--- config.mk ---
export PLATFORM = asap7
export DESIGN_NAME = obi_wrr_arbiter_flat
export DESIGN_NICKNAME = d
export VERILOG_FILES = /design/src/rtl/obi_wrr_arbiter_if.sv /design/src/rtl/obi_wrr_arbiter.sv /design/src/flat_wrapper.sv
export SDC_FILE = /design/constraint.sdc
export NUM_CORES = 1
export LEC_CHECK = 0
export ABC_AREA = 1
export ABC_CLOCK_PERIOD_IN_PS = 640
export BUFFER_PORTS_ARGS = -buffer_cell BUFx2_ASAP7_75t_R
export CAP_MARGIN = 15
export CORE_MARGIN = 3
export CORE_UTILIZATION = 40
export CORNER = WC
export CTS_CLUSTER_DIAMETER = 15
export DETAILED_ROUTE_END_ITERATION = 8
export PLACE_DENSITY = 0.84
export SYNTH_ARGS = -nofsm -noshare
export SYNTH_HDL_FRONTEND = slang
export SYNTH_SLANG_ARGS = --single-unit
--- constraint.sdc ---
# times in ps, capacitances in fF
create_clock -name clk_i -period 640 [get_ports clk_i]
set_input_delay 0 -clock clk_i [delete_from_list [all_inputs] [get_ports clk_i]]
set_output_delay 0 -clock clk_i [all_outputs]
set_load 5 [all_outputs]
--- src/rtl/obi_wrr_arbiter_if.sv ---
// OBI request/response types and the bundled bus seen by obi_wrr_arbiter.
// Carries N master request/response pairs plus the single shared-slave pair.
package obi_pkg;
  typedef struct packed {
    logic        req;
    logic        we;
    logic [3:0]  be;
    logic [31:0] addr;
    logic [31:0] wdata;
  } obi_req_t;

  typedef struct packed {
    logic        gnt;
    logic        rvalid;
    logic [31:0] rdata;
  } obi_resp_t;
endpackage

interface obi_wrr_arbiter_if
  import obi_pkg::*;
#(
  parameter int unsigned N = 3
) ();
  obi_req_t  [N-1:0] master_req_i;
  obi_resp_t [N-1:0] master_resp_o;
  obi_req_t          slave_req_o;
  obi_resp_t         slave_resp_i;

  // environment side: masters and the shared slave model
  modport master (
    output master_req_i,
    output slave_resp_i,
    input  master_resp_o,
    input  slave_req_o
  );

  // arbiter side
  modport slave (
    input  master_req_i,
    input  slave_resp_i,
    output master_resp_o,
    output slave_req_o
  );
endinterface

--- src/rtl/obi_wrr_arbiter.sv ---
// Weighted round-robin arbiter sharing one OBI slave among N masters.
// Ports: clk_i, rst_ni, weight_i, bus (N master req/resp, slave req/resp), outstanding_o.
module obi_wrr_arbiter
  import obi_pkg::*;
#(
  parameter int unsigned XBAR_NMASTER    = 3,
  parameter int unsigned WEIGHT_W        = 4,
  parameter int unsigned MAX_OUTSTANDING = 2,
  localparam int unsigned IW =
    (XBAR_NMASTER > 1) ? $clog2(XBAR_NMASTER) : 1,
  localparam int unsigned OW = $clog2(MAX_OUTSTANDING + 1),
  localparam int unsigned PW =
    (MAX_OUTSTANDING > 1) ? $clog2(MAX_OUTSTANDING) : 1
) (
  input  logic                             clk_i,
  input  logic                             rst_ni,
  input  logic [XBAR_NMASTER*WEIGHT_W-1:0] weight_i,
  obi_wrr_arbiter_if.slave                 bus,
  output logic [OW-1:0]                    outstanding_o
);

  logic [IW-1:0]       ptr_q, ptr_d;
  logic [WEIGHT_W-1:0] cnt_q, cnt_d;
  logic                lock_q, lock_d;
  logic [IW-1:0]       lidx_q, lidx_d;
  logic                init_q, init_d;
  logic [IW-1:0]       mem_q [MAX_OUTSTANDING];
  logic [IW-1:0]       mem_d [MAX_OUTSTANDING];
  logic [PW-1:0]       wp_q, wp_d;
  logic [PW-1:0]       rp_q, rp_d;
  logic [OW-1:0]       occ_q, occ_d;

  logic [XBAR_NMASTER-1:0] req_v;
  logic                    any;
  logic [IW-1:0]           sel;
  logic                    full;
  logic                    empty;
  logic                    sreq;
  logic                    hs;
  logic                    pop;
  logic [IW-1:0]           head;
  logic [WEIGHT_W-1:0]     w_sel;
  logic [WEIGHT_W-1:0]     w_ptr;

  function automatic logic [IW-1:0] nxt_idx(
    input logic [IW-1:0] x
  );
    if (x == IW'(XBAR_NMASTER - 1)) return '0;
    return x + IW'(1);
  endfunction

  function automatic logic [PW-1:0] nxt_ptr(
    input logic [PW-1:0] p
  );
    if (p == PW'(MAX_OUTSTANDING - 1)) return '0;
    return p + PW'(1);
  endfunction

  // Cyclic scan from ptr: iterate backwards so
  // the smallest offset overwrites last.
  always_comb begin
    int idx;
    req_v = '0;
    for (int i = 0; i < XBAR_NMASTER; i++) begin
      req_v[i] = bus.master_req_i[i].req;
    end
    any = |req_v;
    sel = ptr_q;
    for (int k = XBAR_NMASTER - 1; k >= 0; k--) begin
      idx = (int'(ptr_q) + k) % XBAR_NMASTER;
      if (req_v[idx]) sel = IW'(idx);
    end
    if (lock_q) sel = lidx_q;
  end

  assign full  = (occ_q == OW'(MAX_OUTSTANDING));
  assign empty = (occ_q == '0);
  assign head  = mem_q[rp_q];

  // init_q masks the first cycle out of reset
  assign sreq = init_q & any & ~full;
  assign hs   = sreq & bus.slave_resp_i.gnt;
  assign pop  = init_q & bus.slave_resp_i.rvalid
              & ~empty;

  always_comb begin
    bus.slave_req_o = '0;
    if (sreq) begin
      bus.slave_req_o     = bus.master_req_i[sel];
      bus.slave_req_o.req = 1'b1;
    end
  end

  always_comb begin
    bus.master_resp_o = '0;
    for (int i = 0; i < XBAR_NMASTER; i++) begin
      bus.master_resp_o[i].gnt =
        hs & (sel == IW'(i));
      bus.master_resp_o[i].rvalid =
        pop & (head == IW'(i));
      bus.master_resp_o[i].rdata =
        bus.slave_resp_i.rdata;
    end
  end

  // weight 0 behaves as weight 1
  always_comb begin
    w_sel = weight_i[int'(sel)*WEIGHT_W +: WEIGHT_W];
    w_ptr = weight_i[int'(ptr_q)*WEIGHT_W +: WEIGHT_W];
    if (w_sel == '0) w_sel = WEIGHT_W'(1);
    if (w_ptr == '0) w_ptr = WEIGHT_W'(1);
  end

  always_comb begin
    ptr_d  = ptr_q;
    cnt_d  = cnt_q;
    lock_d = lock_q;
    lidx_d = lidx_q;
    init_d = 1'b1;
    mem_d  = mem_q;
    wp_d   = wp_q;
    rp_d   = rp_q;
    occ_d  = occ_q;

    if (hs) begin
      if (sel == ptr_q) begin
        if ({1'b0, cnt_q} + (WEIGHT_W+1)'(1)
            >= {1'b0, w_ptr}) begin
          ptr_d = nxt_idx(ptr_q);
          cnt_d = '0;
        end else begin
          cnt_d = cnt_q + WEIGHT_W'(1);
        end
      end else if (w_sel == WEIGHT_W'(1)) begin
        ptr_d = nxt_idx(sel);
        cnt_d = '0;
      end else begin
        ptr_d = sel;
        cnt_d = WEIGHT_W'(1);
      end
    end

    // Hold the slave request stable until granted
    if (hs) begin
      lock_d = 1'b0;
    end else if (sreq) begin
      lock_d = 1'b1;
      lidx_d = sel;
    end

    if (hs) begin
      mem_d[wp_q] = sel;
      wp_d        = nxt_ptr(wp_q);
    end
    if (pop) rp_d = nxt_ptr(rp_q);
    occ_d = occ_q + OW'(hs) - OW'(pop);
  end

  always_ff @(posedge clk_i or negedge rst_ni) begin
    if (!rst_ni) begin
      ptr_q  <= '0;
      cnt_q  <= '0;
      lock_q <= 1'b0;
      lidx_q <= '0;
      init_q <= 1'b0;
      for (int i = 0; i < MAX_OUTSTANDING; i++) begin
        mem_q[i] <= '0;
      end
      wp_q   <= '0;
      rp_q   <= '0;
      occ_q  <= '0;
    end else begin
      ptr_q  <= ptr_d;
      cnt_q  <= cnt_d;
      lock_q <= lock_d;
      lidx_q <= lidx_d;
      init_q <= init_d;
      mem_q  <= mem_d;
      wp_q   <= wp_d;
      rp_q   <= rp_d;
      occ_q  <= occ_d;
    end
  end

  assign outstanding_o = occ_q;

  // A response with nothing outstanding is a
  // slave protocol error; it is dropped.
  ap_rvalid_empty: assert property (
    @(posedge clk_i) disable iff (!rst_ni)
    !(init_q && bus.slave_resp_i.rvalid && empty)
  );

endmodule
--- src/flat_wrapper.sv ---
// flat-port wrapper written by rule: the top's interface ports become plain ports
module obi_wrr_arbiter_flat import obi_pkg::*;
#(
  parameter int unsigned XBAR_NMASTER    = 3,
  parameter int unsigned WEIGHT_W        = 4,
  parameter int unsigned MAX_OUTSTANDING = 2,
  localparam int unsigned IW =
    (XBAR_NMASTER > 1) ? $clog2(XBAR_NMASTER) : 1,
  localparam int unsigned OW = $clog2(MAX_OUTSTANDING + 1),
  localparam int unsigned PW =
    (MAX_OUTSTANDING > 1) ? $clog2(MAX_OUTSTANDING) : 1
)
  (clk_i, rst_ni, weight_i, outstanding_o, bus_master_req_i, bus_slave_resp_i, bus_master_resp_o, bus_slave_req_o);
  obi_wrr_arbiter_if bus_i ();
  input  logic clk_i;
  input  logic rst_ni;
  input  logic [XBAR_NMASTER*WEIGHT_W-1:0] weight_i;
  output logic [OW-1:0] outstanding_o;
  input wire logic [$bits(bus_i.master_req_i)-1:0] bus_master_req_i;
  input wire logic [$bits(bus_i.slave_resp_i)-1:0] bus_slave_resp_i;
  output wire logic [$bits(bus_i.master_resp_o)-1:0] bus_master_resp_o;
  output wire logic [$bits(bus_i.slave_req_o)-1:0] bus_slave_req_o;
  assign bus_i.master_req_i = bus_master_req_i;
  assign bus_i.slave_resp_i = bus_slave_resp_i;
  assign bus_master_resp_o = bus_i.master_resp_o;
  assign bus_slave_req_o = bus_i.slave_req_o;
  obi_wrr_arbiter #(.XBAR_NMASTER(XBAR_NMASTER), .WEIGHT_W(WEIGHT_W), .MAX_OUTSTANDING(MAX_OUTSTANDING)) u_core (.clk_i(clk_i), .rst_ni(rst_ni), .weight_i(weight_i), .bus(bus_i), .outstanding_o(outstanding_o));
endmodule
==> summary.txt <==
Run status
  – Status: finished with violations
  – Failing checks: setup timing

Final layout
  – Post-route cell area: 79.3 um^2
  – Post-layout util: 0.575
  – Nets: 1051
  – Share of layout cells above drive strength 1: 0.656
  – Filler-free cell count of the finished design: 877
  – Filler cells: 708
  – Antenna Diode Count: 0
  – Sequential cell area: 6.82 um^2
  – Most frequent cells in the layout: BUFx2 (258), OA21x2 (74), AND2x2 (68)
  – Commonest non-fill, non-tap cell in the layout: BUFx2
  – Area of the multi-input gates: 38.2 um^2
  – Area delta synth->final: 39.5%

Worst setup path
  – Worst setup path startpoint: u_core.ptr_q[0]
  – Worst EP arrival: 641 ps
  – Worst Path Class, Setup: reg2out
  – Reg-to-reg startpoint: u_core.ptr_q[0]
  – Worst Path Required: 640 ps
  – CP max FO: 25
  – CP cell instances: BUFx6f -> XOR2x2 -> OAI21x1 -> NOR2x1 -> AOI21x1 -> OAI21x1 -> NAND2x2 -> BUFx6f -> BUFx10 -> AND3x1 -> AO21x1 -> OA21x2 -> BUFx3
  – Slowest stage delay, CP: 102 ps
  – CP Capture Type: output pin
  – Slowest cell on crit path: DFFASRHQNx1
  – Critical Path Start Type: flop

GRT
  – M2 Track Usage GR: 0.154
  – First-pass GRT wire length: 3580 um
  – GRT Residual Overflow: 0
  – Vias in the first global route: 5233
  – GR M4 Demand/Resource: 0.0932
  – Busiest grt layer: M2
  – Maximum number of pins on one net before global-route repair: 73
  – GR Util All Layers: 0.0925
  – M3 usage: 0.147

STA
  – RSZ-0062 raised after global routing: yes
  – Final worst setup slack: -1.27 ps
  – Tcrit/Tclk final: 1.00
  – Worst rel slew slack: 0.265
  – Hold WS: 0.199 ps
  – Worst slew pin tran: 235 ps
  – Worst Clk Skew: 3.89 ps
  – Final TNS setup: -1.27 ps
  – Final setup fails: 1
  – Final Max Tran Viols: 0
  – F_max: 1560 MHz
  – Final min period: 641 ps
  – Final hold violation count: 0

Logic synthesis
  – Synth unique cells: 34
  – Synth Warn #: 1
  – Post-synthesis compound-gate area fraction: 0.354
  – Top cells by area, synth: BUFx2 (16%), OA21x2 (13%), DFFASRHQNx1 (12%)
  – Yosys top cell area share: 0.159
  – Combinational family with the most area after synthesis: compound AO/OA/AOI/OAI gates
  – Post-synthesis adder-cell area fraction: 0.00231
  – Largest area contributor in the netlist: BUFx2
  – Xor-xnor portion of the synthesized cell area: 0.0254
  – Simple-gate share of the synthesized area: 0.288
  – Syn_area_per_cell: 0.102 um^2
  – Gate Count Post-Synth: 558
  – Post-synthesis register bit count: 18
  – Sequential-to-total area share from yosys stat: 0.120
  – Post-Synthesis Cell Area: 56.8 um^2

Floorplanning
  – Core Area: 138 um^2
  – Die Ht: 17.9 um
  – Die W: 17.9 um
  – Die ar.: 321 um^2
  – Initial Util: 0.412
  – I/O pin count: 432
  – Rows: 43

Clocking
  – Root Buffer: BUFx4
  – CTS H-tree depth: 1
  – Skew-Pair Late Insertion Delay: 73 ps
  – CTS Buf Count: 3
  – Clock Path Buffers: 2
  – Worst-path clk slew: 31 ps
  – Clock Sinks: 18
  – TritonCTS clock tree: done

Placed design
  – GP Congestion: 0.597
  – Port Buffer Count: 303
  – Cell Area, Placed: 73.5 um^2
  – DPL Wire Length: 2310 um
  – Dpl ws: -5.73 ps
  – DP Cell Count: 847

Detailed routing
  – Post-Route WL: 2740 um
  – TritonRoute pass-1 iters: 3
  – Drt wl/cell: 3.13 um
  – DR iter-0 viols: 106
  – Post-route ant nets: 0
  – Via density: 7.03
  – # DRC: 0
  – Vias after detailed routing: 6163

Hold path
  – Hold Path Class: in2out
  – Hold Startpoint: bus_slave_resp_i[11]

Pwr
  – Peak VDD IR: 0.00298 V
  – Pwr per Cell Area: 9010 nW/um^2
  – Total power: 714 uW
  – Static leakage: 1120 nW

Job
  – Max-cap violations: 0
[where the power goes]
group	internal [mW]	switching, mW	total [mW]
Combinational	0.315	0.335	0.651
Sequential	0.0397	0.00950	0.0492
Clock	0.00664	0.00763	0.0143
[flip-flops by register name, indices dropped and copies added, names as in the netlist]
| register | cells |
|---|---|
| u_core.cnt_q | 4 |
| u_core.mem_q | 4 |
| u_core.lidx_q | 2 |
| u_core.outstanding_o | 2 |
| u_core.ptr_q | 2 |
| u_core.init_q | 1 |
| u_core.lock_q | 1 |
| u_core.rp_q | 1 |
| u_core.wp_q | 1 |
[synthesized netlist by cell type]
cell         count
OA211x2          1
INVx2            2
AOI211x1         1
NAND3x1          3
NOR2x1          21
OR2x2            1
NOR3x1           1
NAND2x1         21
AOI21x1         12
OA21x2          74
AOI221x1         1
OR3x1            2
BUFx2          124
BUFx12f          1
NAND3x2          1
XOR2x2           8
OAI21x1         15
NOR2x2           3
OAI22x1          4
AND3x1          52
BUFx4f           1
AND2x2          68
NAND2x2          4
TIEHIx1          1
INVx4            1
INVx8            1
XNOR2x2          1
INVx1           29
DFFASRHQNx1     18
AO22x1          37
BUFx6f           2
AO21x1          40
MAJx2            1
BUFx3            6
[final cells by class]
cell class                 instances  area share
clock buffer                       3     0.00386
tap                               86      0.0316
multi-input combinational        372       0.482
tie                               19      0.0105
sequential                        18      0.0861
timing repair buffer             346       0.365
inverter                          33      0.0211
[what timing repair did]
item	CTS	global route
hold buffers	4	0
setup buffers	7	11
endpoints found under the setup margin	72	70
gates cloned	0	5
gates resized for setup	8	129
endpoints found under the hold margin	20	0
pin swaps	3	7
[routing by layer]
layer | up-vias | share of wire | wire length (um)
M3 | 596 | 0.37 | 1000
M5 | 68 | 0.13 | 357
M2 | 2993 | 0.28 | 758
M1 | 2242 | - | -
M4 | 264 | 0.22 | 597
M7 | - | 0 | 0
M6 | 0 | 0.0088 | 24
[final timing paths]
kind                                         endpoint  slack (ps)  cells after the start
worst min register to register        u_core.cnt_q[2]          83                      1
min in group asynchronous               u_core.init_q           6                      4
worst max-delay path              bus_slave_req_o[49]          -1                     13
worst min-delay path            bus_master_resp_o[79]         0.2                      0
worst max register to register        u_core.ptr_q[0]          31                     14
max in group asynchronous             u_core.mem_q[2]         601                      4
[cell families after synthesis]
group / count (synthesis)
and+or+nand+nor: 177
DFF: 18
AOI/OAI and AO/OA: 185
xor gates and xnor gates: 9
buffers and inverters: 167
adders and majority gates: 1
other: 1
[critical path: cells and delay by family, from the launching register on]
kind                      cells  cell delay [ps]
AOI/OAI and AO/OA             5              150
xor gates and xnor gates      1               60
and+or+nand+nor               3               82
buffers and inverters         4              157
DFF                           1              102
(Power assumes the default switching activity.)
